`config.mk`:
```
export PLATFORM = ihp-sg13g2
export DESIGN_NAME = nor_chain_pulse_stim
export DESIGN_NICKNAME = d
export VERILOG_FILES = /design/src/rtl/nor_chain_stim_pkg.sv /design/src/rtl/stim_lfsr16.sv /design/src/rtl/nor_chain_pulse_stim.sv
export SDC_FILE = /design/constraint.sdc
export NUM_CORES = 1
export LEC_CHECK = 0
export BUFFER_PORTS_ARGS = -buffer_cell sg13g2_buf_4
export CAP_MARGIN = 20
export CELL_PAD_IN_SITES_DETAIL_PLACEMENT = 1
export CELL_PAD_IN_SITES_GLOBAL_PLACEMENT = 2
export CORE_UTILIZATION = 42
export DETAILED_ROUTE_END_ITERATION = 12
export PLACE_DENSITY_LB_ADDON = 0.05
export SKIP_CTS_REPAIR_TIMING = 1
export SKIP_LAST_GASP = 1
export SYNTH_ARGS = -nofsm -noshare
export SYNTH_HDL_FRONTEND = slang
export SYNTH_SLANG_ARGS = --single-unit
```
`constraint.sdc`:
```
create_clock -name clk -period 4.8 [get_ports clk]
set_input_delay 0.72 -clock clk [delete_from_list [all_inputs] [get_ports clk]]
set_output_delay 0.72 -clock clk [all_outputs]
set_load 0.005 [all_outputs]
```
`src/rtl/nor_chain_stim_pkg.sv`:
```
// Shared types and constants for the NOR-chain pulse-train stimulus generator.
package nor_chain_stim_pkg;

  typedef enum logic [1:0] {
    StIdle,
    StHigh,
    StLow,
    StFin
  } stim_state_e;

  localparam int unsigned LfsrW       = 16;
  // Fibonacci taps 16,14,13,11 -> state bits 15,13,12,10.
  localparam logic [LfsrW-1:0] LfsrTaps    = 16'hB400;
  localparam logic [LfsrW-1:0] DefaultSeed = 16'hACE1;

  function automatic logic [LfsrW-1:0] lfsr_step(input logic [LfsrW-1:0] v);
    return {v[LfsrW-2:0], ^(v & LfsrTaps)};
  endfunction

endpackage

```
`src/rtl/stim_lfsr16.sv`:
```
// 16-bit Fibonacci LFSR that steps only on request. A load can be combined with
// a step so that the seed supplies the current length and the next state is ready.
module stim_lfsr16
  import nor_chain_stim_pkg::*;
#(
  parameter logic [LfsrW-1:0] RESET_SEED = DefaultSeed,
  parameter int unsigned      OUT_W      = 8
) (
  input  logic             clk,
  input  logic             rst_n,
  input  logic             load_i,
  input  logic [LfsrW-1:0] seed_i,
  input  logic             adv_i,
  output logic [OUT_W-1:0] value_o
);

  logic [LfsrW-1:0] r_lfsr;

  always_ff @(posedge clk or negedge rst_n) begin
    if (!rst_n) begin
      r_lfsr <= RESET_SEED;
    end else if (load_i) begin
      r_lfsr <= adv_i ? lfsr_step(seed_i) : seed_i;
    end else if (adv_i) begin
      r_lfsr <= lfsr_step(r_lfsr);
    end
  end

  assign value_o = r_lfsr[OUT_W-1:0];

endmodule

```
`src/rtl/nor_chain_pulse_stim.sv`:
```
// Pulse-train generator driving the NOR inverter-chain data input with fixed or
// LFSR-randomised high/low phase lengths; stim_o comes straight from a flop.
module nor_chain_pulse_stim
  import nor_chain_stim_pkg::*;
#(
  parameter int unsigned      WIDTH_W   = 8,
  parameter int unsigned      COUNT_W   = 16,
  parameter logic [LfsrW-1:0] LFSR_SEED = DefaultSeed
) (
  input  logic               clk,
  input  logic               rst_n,
  input  logic               start_i,
  input  logic               abort_i,
  input  logic               rand_i,
  input  logic [WIDTH_W-1:0] hi_len_i,
  input  logic [WIDTH_W-1:0] lo_len_i,
  input  logic [COUNT_W-1:0] num_i,
  input  logic [LfsrW-1:0]   seed_i,
  output logic               stim_o,
  output logic               stim_gnd_o,
  output logic               busy_o,
  output logic               done_o,
  output logic [COUNT_W-1:0] pulse_cnt_o
);

  stim_state_e        r_state;
  logic               r_stim;
  logic               r_busy;
  logic               r_done;
  logic [COUNT_W-1:0] r_pulse_cnt;
  logic [COUNT_W-1:0] r_num;
  logic [WIDTH_W-1:0] r_hi;
  logic [WIDTH_W-1:0] r_lo;
  logic               r_rand;
  logic [WIDTH_W-1:0] r_phase_cnt;

  logic               w_start_ok;
  logic               w_phase_end;
  logic               w_to_high;
  logic               w_to_low;
  logic [COUNT_W-1:0] w_cnt_inc;
  logic [LfsrW-1:0]   w_seed_eff;
  logic [WIDTH_W-1:0] w_lfsr;
  logic [WIDTH_W-1:0] w_len_raw;
  logic [WIDTH_W-1:0] w_phase_init;

  assign w_start_ok  = (r_state == StIdle) && start_i && !abort_i;
  assign w_phase_end = (r_phase_cnt == '0);
  assign w_cnt_inc   = (r_pulse_cnt == '1) ? r_pulse_cnt : r_pulse_cnt + COUNT_W'(1);
  assign w_seed_eff  = (seed_i == '0) ? LFSR_SEED : seed_i;

  assign w_to_high = (w_start_ok && (num_i != '0)) ||
                     ((r_state == StLow) && !abort_i && w_phase_end && (w_cnt_inc != r_num));
  assign w_to_low  = (r_state == StHigh) && !abort_i && w_phase_end;

  // On the start edge the effective seed itself supplies the first phase length.
  always_comb begin
    w_len_raw = '0;
    unique case (r_state)
      StIdle:  w_len_raw = rand_i ? w_seed_eff[WIDTH_W-1:0] : hi_len_i;
      StHigh:  w_len_raw = r_rand ? w_lfsr : r_lo;
      StLow:   w_len_raw = r_rand ? w_lfsr : r_hi;
      default: w_len_raw = '0;
    endcase
  end

  // Counter holds L-1; a zero length behaves as one cycle.
  assign w_phase_init = (w_len_raw == '0) ? '0 : w_len_raw - WIDTH_W'(1);

  stim_lfsr16 #(
    .RESET_SEED (LFSR_SEED),
    .OUT_W      (WIDTH_W)
  ) u_lfsr (
    .clk     (clk),
    .rst_n   (rst_n),
    .load_i  (w_start_ok),
    .seed_i  (w_seed_eff),
    .adv_i   (w_to_high || w_to_low),
    .value_o (w_lfsr)
  );

  always_ff @(posedge clk or negedge rst_n) begin
    if (!rst_n) begin
      r_state     <= StIdle;
      r_stim      <= 1'b0;
      r_busy      <= 1'b0;
      r_done      <= 1'b0;
      r_pulse_cnt <= '0;
      r_num       <= '0;
      r_hi        <= '0;
      r_lo        <= '0;
      r_rand      <= 1'b0;
      r_phase_cnt <= '0;
    end else begin
      unique case (r_state)
        StIdle: begin
          r_done <= 1'b0;
          if (w_start_ok) begin
            r_hi        <= hi_len_i;
            r_lo        <= lo_len_i;
            r_num       <= num_i;
            r_rand      <= rand_i;
            r_pulse_cnt <= '0;
            if (num_i == '0) begin
              r_state <= StFin;
              r_done  <= 1'b1;
            end else begin
              r_state     <= StHigh;
              r_stim      <= 1'b1;
              r_busy      <= 1'b1;
              r_phase_cnt <= w_phase_init;
            end
          end
        end
        StHigh: begin
          if (abort_i) begin
            r_state <= StIdle;
            r_stim  <= 1'b0;
            r_busy  <= 1'b0;
          end else if (w_phase_end) begin
            r_state     <= StLow;
            r_stim      <= 1'b0;
            r_phase_cnt <= w_phase_init;
          end else begin
            r_phase_cnt <= r_phase_cnt - WIDTH_W'(1);
          end
        end
        StLow: begin
          if (abort_i) begin
            r_state <= StIdle;
            r_stim  <= 1'b0;
            r_busy  <= 1'b0;
          end else if (w_phase_end) begin
            r_pulse_cnt <= w_cnt_inc;
            if (w_cnt_inc == r_num) begin
              r_state <= StFin;
              r_busy  <= 1'b0;
              r_done  <= 1'b1;
            end else begin
              r_state     <= StHigh;
              r_stim      <= 1'b1;
              r_phase_cnt <= w_phase_init;
            end
          end else begin
            r_phase_cnt <= r_phase_cnt - WIDTH_W'(1);
          end
        end
        StFin: begin
          r_done  <= 1'b0;
          r_state <= StIdle;
        end
        default: begin
          r_state <= StIdle;
          r_stim  <= 1'b0;
          r_busy  <= 1'b0;
          r_done  <= 1'b0;
        end
      endcase
    end
  end

  assign stim_o      = r_stim;
  assign stim_gnd_o  = 1'b0;
  assign busy_o      = r_busy;
  assign done_o      = r_done;
  assign pulse_cnt_o = r_pulse_cnt;

endmodule

```
==> results by group <==
Synthesis
  – Synth Instances: 685
  – Mean post-synth cell area: between 10 and 15 sq um
  – Syn nets: 738
  – Synth top area share: 37.85%
  – Synth Register Bits: between 70 and 80
  – Sequential area share after synthesis: between 30% and 40%
  – Synth warn: 1
  – Yosys cell types: 34
  – Top cells by area, synth: dfrbpq_1 (38%), mux2_1 (8.3%), nor2_1 (5.2%)
  – Mapped Area: ~10,000 sq um
  – Area leader, netlist: dfrbpq_1

Floorplan
  – Ports: 73
  – Starting Density: 43.20%
  – Die Wd: ~190 um
  – Num rows: 40
  – Chip Height: roughly 190 um
  – # Taps: 0
  – Core area: 23,370 sq um
  – Die ar.: around 36,000 sq um

Timing
  – RSZ-0062 raised after global routing: false
  – Final Cycle Share: around 58%
  – Fmax: 0.3602 GHz
  – Post-Route Skew: 0.004692 ns
  – Final hold slack: around 0.30 ns
  – # setup viols final: 0
  – Worst slew pin tran: 0.4352 ns
  – Setup TNS: 0 ns
  – Final Hold Viols: 0
  – Final period demand of the worst path: between 2 and 3 ns
  – Slew headroom: between 80 and 90%
  – Max-slew violation count: 0
  – Max-fanout violation count: 1

Placed design
  – Global placer's final weighted congestion: 0.5297
  – Port-buffer cells: 71
  – Detailed placement HPWL: approximately 20,000 um
  – DP Cell Count: 760

Min path
  – Min-delay worst type: register to register
  – Worst Hold Path EP: u_lfsr.r_lfsr[12]
  – Worst hold stages: 1
  – Hold Startpoint: u_lfsr.r_lfsr[11]

Critical path
  – R2R depth: 12
  – Worst EP arrival: 2.96 ns
  – Reg-to-reg startpoint: pulse_cnt_o[5]
  – R2R Path End: u_lfsr.r_lfsr[1]
  – Reg2reg setup slack: 2.02 ns
  – Req. time, crit path: 4.99 ns
  – CP Launch Type: register
  – CP Max Fanout: 8
  – Critical path endpoint category: register
  – Kind of critical path: register to register

Detailed routing
  – TritonRoute pass-1 iters: 4
  – Metal4 wire length: roughly 430 um
  – WL/cell: 32.65 um
  – DRT iter0 DRCs: 266
  – Metal2 Routed Length: 12,710 um
  – Via count: around 5,300
  – Drt drc: 0
  – Metal3 WL post-DR: 12,290 um
  – ANT nets after route: 0
  – WL final: between 20,000 and 30,000 um
  – Vias per inst: 6.791

Clocking
  – Clock-pin slew on the worst setup and hold paths: 0.03 ns
  – H-tree depth: 4
  – TritonCTS clock tree: built
  – Clk Latency, worst-skew pair: 0.30 ns
  – Root buf cell: buf_8
  – Num CTS Buffers: 17
  – CTS Sinks: approximately 80
  – Longest Clk Path Bufs: 2

Cells and area
  – Ant. Diodes: 0
  – Final Util: 50.36%
  – Non-Filler Instances: 779
  – Area Growth Syn to Fin: 16.57%
  – Fraction of layout instances using a drive strength above 1: about an eighth
  – Nets: 832

Global route
  – Vias in the first global route: 5,661
  – Grt ovf: 0
  – Pin count of the biggest net entering global routing: 17
  – First-pass GRT wire length: 39,880 um
  – Initial antenna violation count: 0
  – All-layer global routing usage: 9.668%

Power and ir drop
  – P per Cell Area: 251.4 nW/um^2
  – Leakage: 724.8 nW
  – VDD IR max: 0.003252 V
  – Power Total: approximately 0.003 W

Outcome
  – Outcome: finished with violations
  – Failing checks: max-fanout violations

Flow run
  – MaxCap Viol Count: 0
[worst max-delay path, cell delays in order, from the launching register on]
cell      delay, ns
dfrbpq_1       0.28
nand4_1        0.35
nor4_2         0.46
buf_1          0.24
nor2_1         0.06
mux2_1         0.12
a221oi_1       0.24
nor3_1         0.11
a21oi_2        0.13
buf_1          0.18
buf_1          0.18
mux2_1         0.20
a21o_1         0.10
[worst max-delay path by stage]
stage	slack (ns)	startpoint	endpoint	depth (start not counted)
detailed placement	2.03	pulse_cnt_o[5]	u_lfsr.r_lfsr[1]	12
CTS	2.02	pulse_cnt_o[5]	u_lfsr.r_lfsr[1]	12
global placement	2.01	pulse_cnt_o[5]	u_lfsr.r_lfsr[7]	12
global route	1.76	pulse_cnt_o[5]	u_lfsr.r_lfsr[7]	12
floorplan	2.54	rand_i	r_phase_cnt[3]	10
finish	2.02	pulse_cnt_o[5]	u_lfsr.r_lfsr[1]	12
[report_power, final]
part	switching (W)	internal (W)	total (W)
logic	0.000453	0.000415	0.000869
clock network	0.000225	0.000500	0.000726
registers	0.000143	0.00122	0.00136
[synth_stat cells (all sizes together)]
cell    instances
nor2           74
xnor2          13
nand4          16
a22oi          11
and2           20
nor4           28
o21ai          53
buf            60
nand3          32
nor3           24
nor2b          15
a21o           18
inv            30
nand3b         13
and3            5
xor2           12
a21oi          45
or3             6
and4            3
dfrbpq         78
tielo           1
mux2           46
nand2b         13
nand2          40
mux4            1
or2             5
a221oi         23
[layout by cell type, fill, tap and decap left out, types with 6 or more instances in the layout]
cell type and n:
o21ai_1 53, nand3_1 32, buf_16 16, a21o_1 18, mux2_1 46, nand3b_1 13
nand2b_1 13, a22oi_1 11, a221oi_1 23, nand2_1 40, buf_1 64, xnor2_1 13
dfrbpq_1 78, or3_1 6, nand4_1 16, nor2_1 72, nor2b_1 14, xor2_1 12
nor4_1 23, inv_1 32, buf_4 71, a21oi_1 44, nor3_1 24, and2_1 20
[state kept, by name, summed over array words and instances (netlist names), 2 cells and up]
name / cells
pulse_cnt_o: 16
r_num: 16
r_state: 2
r_hi: 8
u_lfsr.r_lfsr: 16
r_lo: 8
r_phase_cnt: 8
[per-layer routing]
layer / up-vias / track usage, % / part of all wire (%)
Metal1: 2681 / - / -
Metal2: 2533 / 22.69 / 50
Metal3: 76 / 16.58 / 48
Metal4: 0 / 0 / 1.7
Metal5: - / 0 / 0
[cell families after synthesis]
logic type | Yosys count | synth area share, %
compound gates | 150 | 15.61
flops | 78 | 37.85
other cells | 1 | 0.07189
mux | 47 | 8.645
xor+xnor | 25 | 3.595
simple gates | 294 | 26.83
buf+inv | 90 | 7.387
[stage by stage]
stage	worst slack [ns]	instance area (sq um)
floorplan	2.539	10100
global placement	2.014	11010
detailed placement	2.032	11010
CTS	2.015	11770
global route	1.760	11770
finish	2.024	11770
[cell type report]
class	count	area, sq um
inverters	30	163.3
tie cells	1	7.258
fillers	1611	11600
flip-flops and latches	78	3821
repair buffers	135	1495
clock inverters	2	10.89
multi-input cells	516	5521
clock buffers	17	749.3
No activity file was read; power rests on OpenSTA's default activity.
